<file path="config.mk">
export PLATFORM = ihp-sg13g2
export DESIGN_NAME = add_serial_unsigned
export DESIGN_NICKNAME = d
export VERILOG_FILES = /design/src/rtl/add_serial_unsigned.sv
export SDC_FILE = /design/constraint.sdc
export NUM_CORES = 1
export LEC_CHECK = 0
export ABC_AREA = 1
export ABC_CLOCK_PERIOD_IN_PS = 1950
export BUFFER_PORTS_ARGS = -buffer_cell sg13g2_buf_2
export CAP_MARGIN = 20
export CORE_MARGIN = 20
export CORE_UTILIZATION = 35
export DETAILED_ROUTE_END_ITERATION = 8
export PLACE_DENSITY = 0.51
export SYNTH_ARGS = -nofsm -noshare
export SYNTH_HDL_FRONTEND = slang
export SYNTH_SLANG_ARGS = --single-unit
</file>
<file path="constraint.sdc">
create_clock -name clk -period 1.95 [get_ports clk]
set_input_delay 0.39 -clock clk [delete_from_list [all_inputs] [get_ports clk]]
set_output_delay 0.39 -clock clk [all_outputs]
set_load 0.01 [all_outputs]
</file>
<file path="src/rtl/add_serial_unsigned.sv">
// add_serial_unsigned: digit-serial unsigned adder.
//   Produces result = (A + B) mod 2^WIDTH and a carry-out flag, consuming DIGIT
//   bits of each operand per clock, with valid/ready handshakes on both sides.
// Optional build macro: ADD_SERIAL_SAT_EN
//   When defined, a result whose true sum overflows WIDTH is clamped to all-ones
//   on entry to DONE (carry still reads 1). Latency and handshakes are unchanged.
module add_serial_unsigned #(
  parameter int WIDTH = 8,
  parameter int DIGIT = 2
) (
  input  logic             clk,
  input  logic             rst,
  input  logic             in_valid,
  output logic             in_ready,
  input  logic [WIDTH-1:0] A,
  input  logic [WIDTH-1:0] B,
  output logic             out_valid,
  input  logic             out_ready,
  output logic [WIDTH-1:0] result,
  output logic             carry
);

  // Number of digit iterations per operation and the counter that tracks them.
  localparam int N     = WIDTH / DIGIT;
  localparam int CNT_W = (N > 1) ? $clog2(N) : 1;
  localparam logic [CNT_W-1:0] CNT_LAST = CNT_W'(N - 1);

  // Refuse to elaborate when the operand does not split into whole digits.
  if ((DIGIT < 1) || (DIGIT > WIDTH) || ((WIDTH % DIGIT) != 0)) begin : gBadDigit
    $error("add_serial_unsigned: WIDTH must be a non-zero multiple of DIGIT");
  end

  typedef enum logic [1:0] {
    ST_IDLE,
    ST_RUN,
    ST_DONE
  } state_e;

  state_e state_q, state_d;

  // Operand shift registers: the low DIGIT bits are the digit being added.
  logic [WIDTH-1:0] aSh_q;
  logic [WIDTH-1:0] bSh_q;
  // Partial sum fills from the MS end so it is in place after N digits.
  logic [WIDTH-1:0] resSh_q;
  logic             carryReg_q;
  logic [CNT_W-1:0] cnt_q;

  // Architectural outputs, only refreshed on entry to DONE.
  logic [WIDTH-1:0] result_q;
  logic             carryOut_q;

  // Per-digit arithmetic and helpers.
  logic [DIGIT:0]       digitSum;
  logic [WIDTH+DIGIT-1:0] resShWide;
  logic [WIDTH-1:0]     resShNext;
  logic [WIDTH-1:0]     finalResult;
  logic                 lastIter;

  // One digit of the addition: two DIGIT-bit slices plus the running carry.
  always_comb begin
    digitSum = {1'b0, aSh_q[DIGIT-1:0]}
             + {1'b0, bSh_q[DIGIT-1:0]}
             + {{DIGIT{1'b0}}, carryReg_q};
  end

  // Insert the new sum digit at the top of the partial result; written as a
  // wide shift so that DIGIT == WIDTH needs no special-case slice.
  always_comb begin
    resShWide = {digitSum[DIGIT-1:0], resSh_q} >> DIGIT;
    resShNext = resShWide[WIDTH-1:0];
  end

  assign lastIter = (state_q == ST_RUN) && (cnt_q == CNT_LAST);

`ifdef ADD_SERIAL_SAT_EN
  // Clamp to all-ones when the final digit produces a carry out of WIDTH.
  always_comb begin
    finalResult = resShNext;
    if (digitSum[DIGIT]) begin
      finalResult = {WIDTH{1'b1}};
    end
  end
`else
  // Plain modulo-2^WIDTH result: the final shifted partial sum.
  always_comb begin
    finalResult = resShNext;
  end
`endif

  // State register; reset lands in IDLE so in_ready is high during reset.
  always_ff @(posedge clk or posedge rst) begin
    if (rst) begin
      state_q <= ST_IDLE;
    end else begin
      state_q <= state_d;
    end
  end

  // Next-state logic: accept in IDLE, iterate N digits in RUN, hold in DONE.
  always_comb begin
    state_d = state_q;
    unique case (state_q)
      ST_IDLE: begin
        if (in_valid) begin
          state_d = ST_RUN;
        end
      end
      ST_RUN: begin
        if (cnt_q == CNT_LAST) begin
          state_d = ST_DONE;
        end
      end
      ST_DONE: begin
        if (out_ready) begin
          state_d = ST_IDLE;
        end
      end
      default: begin
        state_d = ST_IDLE;
      end
    endcase
  end

  // Handshake outputs decoded purely from the state.
  always_comb begin
    in_ready  = (state_q == ST_IDLE);
    out_valid = (state_q == ST_DONE);
  end

  // Operand capture and the serial add datapath.
  always_ff @(posedge clk or posedge rst) begin
    if (rst) begin
      aSh_q      <= '0;
      bSh_q      <= '0;
      resSh_q    <= '0;
      carryReg_q <= 1'b0;
      cnt_q      <= '0;
    end else begin
      unique case (state_q)
        ST_IDLE: begin
          if (in_valid) begin
            aSh_q      <= A;
            bSh_q      <= B;
            resSh_q    <= '0;
            carryReg_q <= 1'b0;
            cnt_q      <= '0;
          end
        end
        ST_RUN: begin
          aSh_q      <= aSh_q >> DIGIT;
          bSh_q      <= bSh_q >> DIGIT;
          resSh_q    <= resShNext;
          carryReg_q <= digitSum[DIGIT];
          cnt_q      <= cnt_q + CNT_W'(1);
        end
        default: begin
          cnt_q <= cnt_q;
        end
      endcase
    end
  end

  // Result/carry are loaded on the RUN->DONE edge and held until the next one.
  always_ff @(posedge clk or posedge rst) begin
    if (rst) begin
      result_q   <= '0;
      carryOut_q <= 1'b0;
    end else if (lastIter) begin
      result_q   <= finalResult;
      carryOut_q <= digitSum[DIGIT];
    end
  end

  assign result = result_q;
  assign carry  = carryOut_q;

endmodule

</file>
==> results of run 1 <==
==> per-layer routing <==
| metal | vias up | global-route usage (%) | wire length [um] |
|---|---|---|---|
| Metal1 | 705 | - | - |
| Metal2 | 561 | 10.88 | 2747 |
| Metal4 | 0 | 0 | 37 |
| Metal5 | - | 0 | 0 |
| Metal3 | 12 | 6.987 | 2324 |
==> cells by family after synthesis <==
logic type / after synthesis
AOI/OAI and AO/OA: 43
xor gates and xnor gates: 2
buffers and inverters: 28
DFF: 36
muxes: 2
and+or+nand+nor: 68
==> sequential cells by signal, indices dropped and copies added (netlist names) <==
signal,count
cnt_q,2
result,8
bSh_q,8
resSh_q,6
carryReg_q,1
carry,1
state_q,2
aSh_q,8
==> critical path, delay by kind of cell (launching register included) <==
family	cells	cell delay, ps
AO/OA/AOI/OAI	1	100
AND/OR/NAND/NOR	2	450
flip-flops	1	220
buffers and inverters	2	200
==> power by group <==
group / switching, mW / internal [mW]
logic: 0.524 / 0.325
registers: 0.108 / 1.49
clock network: 0.171 / 0.175
total: 0.803 / 1.99
==> per-stage QoR <==
| step | util [%] | instances | total power [mW] |
|---|---|---|---|
| after floorplan | - | 179 | 2.171 |
| after global placement | 41.33 | 220 | 2.451 |
| after detailed placement | 41.33 | 220 | 2.472 |
| after CTS | 43.25 | 233 | 2.824 |
| after global routing | 43.25 | 233 | 2.985 |
| final | 43.25 | 233 | 2.795 |
==> layout by cell type (no fill, tap or decap), drive strengths merged <==
master / n
xnor2: 1
nor2: 21
a21oi: 24
buf: 54
nand2: 33
xor2: 1
nor3: 2
mux2: 2
dfrbpq: 36
inv: 28
nand3: 2
o21ai: 19
nand2b: 10
==> worst max-delay path by stage <==
stage / from / to / slack (ps)
floorplan: rst / aSh_q[0] / 730
global placement: in_valid / bSh_q[3] / 720
detailed placement: in_valid / cnt_q[1] / 690
CTS: state_q[0] / result[6] / 830
global route: state_q[0] / result[6] / 740
finish: state_q[0] / result[6] / 840
==> layout make-up <==
type,count,share of cell area (%)
sequential,36,51.43
multi-input combinational,115,28.89
timing repair buffer,45,11.16
inverter,24,4.074
clock buffer,9,3.810
clock inverter,4,0.6349
==> results by group, run 1 <==
Setup path
  • Max incr delay on CP: 300 ps
  • R2R setup slack: 840 ps
  • CP Max Fanout: 8
  • Critical path's slowest cell: nor3_2
  • Arr. time, crit path: 1200 ps
  • Reg-to-reg endpoint: result[6]
  • Worst Setup End Kind: flop
  • CP cell instances: nand2_2, nor3_2, inv_4, buf_1, o21ai_1
  • Crit Path Class: reg2reg
  • Critical R2R Launch: state_q[0]
  • WP data required: 2040 ps
  • Worst r2r path cells: 5
  • Worst setup SP type: flop

Finish
  • Area of the multi-input gates: 990.7 um^2
  • Reg area: 1764 um^2
  • Share of cells above drive strength 1: 19.74%
  • Antenna cell count: 0
  • Final #Nets: 251
  • FILL cells: 516
  • Area Overhead vs Synth: 17.32%
  • Final Instance Area: 3429 um^2

Hold path
  • HP Class: reg2reg
  • Worst Hold End: result[3]
  • Worst hold path startpoint: result[3]
  • WHS Path Cells: 2

Clock network
  • Resized cells post-CTS: 0
  • TritonCTS clock tree: done
  • Max Buffers Root-to-Sink: 2
  • Worst-skew pair later-pin latency: 220 ps
  • Clock-pin slew on the worst setup and hold paths: 40 ps
  • H-tree depth reported by CTS: 3
  • Cts hold-fix bufs: 0
  • Clk root buf: buf_4
  • Post-CTS Setup Bufs: 0
  • Clock sink total: 36
  • Num CTS Buffers: 9

STA
  • Slew @ Worst Pin: 325.8 ps
  • Max_slew headroom: 87.01%
  • Max Fclk: 0.9047 GHz
  • Final Skew: 4.978 ps
  • Final setup margin: 844.7 ps
  • Final Slew Violations: 0
  • RSZ-0062 raised after global routing: false
  • Final Hold Fails: 0
  • Final clock period utilization by the worst path: 56.68%
  • Hold WS: 289.4 ps
  • Fin Setup TNS: 0 ps
  • Post-route minimum period: 1105 ps
  • Endpoints failing setup: 0
  • Max-fanout violation count: 0

Placed design
  • Final estimated routing congestion in global placement: 0.4952
  • Post-Place Cell Area: 3277 um^2
  • Setup WS pre-CTS: 686.4 ps
  • Hpwl dp: 4040 um
  • IO Port Bufs: 30

Yosys
  • Main combinational cell family by area after synthesis: simple AND/OR/NAND/NOR gates
  • Xor/xnor share of the synthesized area: 0.9932%
  • Mapped Nets: 199
  • Post-synthesis compound-gate area fraction: 13.53%
  • Mapped cell area: 2923 um^2
  • Synth top area cells: dfrbpq_1 60%, nand2_1 7.9%, a21oi_1 7.1%
  • Register area share after synthesis: 60.34%
  • Most frequent cell after synthesis: dfrbpq_1
  • Synth warn: 1
  • Synth Register Bits: 36
  • Simple-Gate Fraction of Synth Area: 18.13%
  • Synth top area share: 60.34%
  • Most frequent cells after synthesis: 36 x dfrbpq_1, 32 x nand2_1, 23 x a21oi_1
  • Count of cell types in the netlist: 18
  • Synth area leader: dfrbpq_1
  • Multiplexer area fraction after synthesis: 1.241%
  • Syn Inst Count: 179
  • Mean post-synth cell area: 16.33 um^2
  • Dominant synthesized flop cell: dfrbpq_1

Detailed routing
  • WL final: 5109 um
  • Vias per Instance: 5.485
  • Final ANT Viol Nets: 0
  • DR vias: 1278
  • DR pass1 iterations: 2
  • Routed len/inst: 21.93 um
  • Starting DRT DRC Count: 44
  • # DRC: 0

Floorplanning
  • I/O pin cnt: 31
  • Taps Inserted: 0
  • Core area: 7929 um^2
  • Initial Utilization: 36.86%
  • Die width: 131.4 um
  • Die Y: 131.4 um
  • Die footprint: 17260 um^2
  • Row cnt: 23

Global route
  • GRT Overall Usage: 4.346%
  • Initial antenna violation count: 0
  • Global route overflow: 0
  • Number of global-route vias before repair: 1341
  • First-pass GRT wire length: 8128 um
  • Largest net degree at the start of global routing: 9

Power
  • Pwr/cell area: 815.1 nW/um^2
  • Leak pwr: 290.9 nW
  • Peak supply drop: 6.077 mV

Status
  • Outcome: completed

Job
  • Max Cap Viol: 0
Power figures use the tool's default switching activity.
==> run 2, diff against run 1 <==
--- a/config.mk
+++ b/config.mk
@@ -6,13 +6,13 @@
 export NUM_CORES = 1
 export LEC_CHECK = 0
 export ABC_AREA = 1
-export ABC_CLOCK_PERIOD_IN_PS = 1950
+export ABC_CLOCK_PERIOD_IN_PS = 1000
 export BUFFER_PORTS_ARGS = -buffer_cell sg13g2_buf_2
 export CAP_MARGIN = 20
 export CORE_MARGIN = 20
 export CORE_UTILIZATION = 35
 export DETAILED_ROUTE_END_ITERATION = 8
-export PLACE_DENSITY = 0.51
+export PLACE_DENSITY = 0.53
 export SYNTH_ARGS = -nofsm -noshare
 export SYNTH_HDL_FRONTEND = slang
 export SYNTH_SLANG_ARGS = --single-unit
==> constraint.sdc (replaced) <==
create_clock -name clk -period 1 [get_ports clk]
set_input_delay 0.2 -clock clk [delete_from_list [all_inputs] [get_ports clk]]
set_output_delay 0.2 -clock clk [all_outputs]
set_load 0.01 [all_outputs]
==> results by group, run 2 (synthesis gave the netlist of run 1 again) <==
Detailed routing
  • Starting DRT DRC Count: 22
  • WL final: 5300 um
  • Final ANT Viol Nets: 0
  • Routed len/inst: 22.08 um
  • DR vias: 1330
  • # DRC: 0
  • DR pass1 iterations: 4
  • Vias per Instance: 5.542

Clock network
  • Resized cells post-CTS: 0
  • Cts hold-fix bufs: 0
  • Post-CTS Setup Bufs: 0
  • Clk root buf: buf_4
  • Clock sink total: 36
  • Max Buffers Root-to-Sink: 2
  • Num CTS Buffers: 9
  • Clock-pin slew on the worst setup and hold paths: 40 ps
  • TritonCTS clock tree: done
  • Worst-skew pair later-pin latency: 230 ps
  • H-tree depth reported by CTS: 3

Placed design
  • Hpwl dp: 4160 um
  • Setup WS pre-CTS: 73.27 ps
  • Final estimated routing congestion in global placement: 0.4925
  • IO Port Bufs: 30

Power
  • Int Pwr: 4.017 mW
  • Leak pwr: 289.3 nW
  • Part of the power in registers: 55.4%
  • Peak supply drop: 19.32 mV
  • Pwr/cell area: 1598 nW/um^2
  • Clock power frac: 12.2%
  • Comb pwr share: 32.4%
  • Sw Pwr: 1.614 mW
  • Switch share: 28.67%

Global route
  • First-pass GRT wire length: 8647 um
  • Initial antenna violation count: 0
  • GRT Overall Usage: 4.568%
  • Global route overflow: 0
  • Number of global-route vias before repair: 1439
  • Largest net degree at the start of global routing: 9

Setup path
  • Max incr delay on CP: 210 ps
  • Top delay family on crit path: buffers and inverters
  • Critical path's slowest cell: dfrbpq_1
  • Worst Setup End Kind: flop
  • CP Max Fanout: 7
  • WP data required: 1110 ps
  • CP Buf/Inv Count: 4
  • CP cell instances: inv_2, nand2_2, buf_2, inv_1, buf_4, nand3_1, nand2_1
  • Worst setup SP type: flop
  • Arr. time, crit path: 1010 ps
  • Crit Path Class: reg2reg

Floorplanning
  • Die width: 131.4 um
  • Taps Inserted: 0
  • Die footprint: 17260 um^2
  • Die Y: 131.4 um
  • Initial Utilization: 36.86%
  • I/O pin cnt: 31
  • Row cnt: 23
  • Core area: 7929 um^2

Finish
  • Final #Nets: 258
  • Most frequent cells in the layout: 37 x buf_2, 36 x dfrbpq_1, 32 x nand2_1
  • Commonest non-fill, non-tap cell in the layout: buf_2
  • FILL cells: 501
  • Antenna cell count: 0
  • Area Overhead vs Synth: 20.55%
  • Share of cells above drive strength 1: 23.33%

STA
  • Fin Setup TNS: 0 ps
  • Endpoints failing setup: 0
  • Final Skew: 4.159 ps
  • RSZ-0062 raised after global routing: false
  • Max Fclk: 1.105 GHz
  • Final Slew Violations: 0
  • Post-route minimum period: 904.7 ps
  • Final setup margin: 95.31 ps
  • Final Hold Fails: 0
  • Final clock period utilization by the worst path: 90.47%
  • Max_slew headroom: 91.21%
  • Slew @ Worst Pin: 220.5 ps
  • Max-fanout violation count: 0

Job
  • Max Cap Viol: 0

Status
  • Outcome: completed

Hold path
  • HP Class: in2reg
[run 2: cell count changes in the layout (fill, tap and decap cells not counted), sizes merged]
cell  before  now
buf       54   61
[run 2: metrics by stage]
step,util (%),hold slack (ps),instances,power [mW],area [um^2]
finish,44.44,134.6,240,5.632,3524
global placement,42.43,279.3,227,4.941,3364
detailed placement,42.43,280.0,227,4.984,3364
global route,44.44,130.3,240,6.019,3524
CTS,44.35,127.5,240,5.678,3516
floorplan,-,267.9,179,4.231,2925
[run 2: power groups by stage]
stage / clock network, mW / registers [mW] / logic [mW]
floorplan: 0 / 3.13 / 1.10
global placement: 0 / 3.14 / 1.80
detailed placement: 0 / 3.16 / 1.83
CTS: 0.705 / 3.13 / 1.84
global route: 0.757 / 3.17 / 2.09
finish: 0.687 / 3.12 / 1.83
[run 2: layer usage]
layer   vias to the layer above  routed length, um  global-route usage [%]
Metal1                      720                  -                       -
Metal2                      598               2777                   11.15
Metal3                       12               2494                   7.558
Metal4                        0                 28                       0
Metal5                        -                  0                       0
[run 2: worst register-to-register path: cells and delay by family, from the launching register on]
family	cells	stage delay, ps
buf+inv	4	390
flops	1	210
simple gates	3	180
[run 2: worst paths after layout]
kind	start	end	slack, ps	depth (start not counted)
max in group asynchronous	rst	resSh_q[7]	550	3
setup reg to reg	state_q[1]	resSh_q[7]	100	7
hold / removal	B[7]	bSh_q[7]	130	3
setup / recovery	state_q[1]	resSh_q[7]	100	7
hold reg to reg	result[3]	result[3]	290	2
min in group asynchronous	rst	result[0]	240	2
[run 2: layout make-up]
cell class,instances,area [um^2],area share (%)
Inverter,24,141.5,4.016
Multi-Input combinational cell,115,990.7,28.12
Clock buffer,9,130.6,3.708
Clock inverter,4,21.77,0.6179
Timing Repair Buffer,52,475.4,13.49
Sequential cell,36,1764,50.05
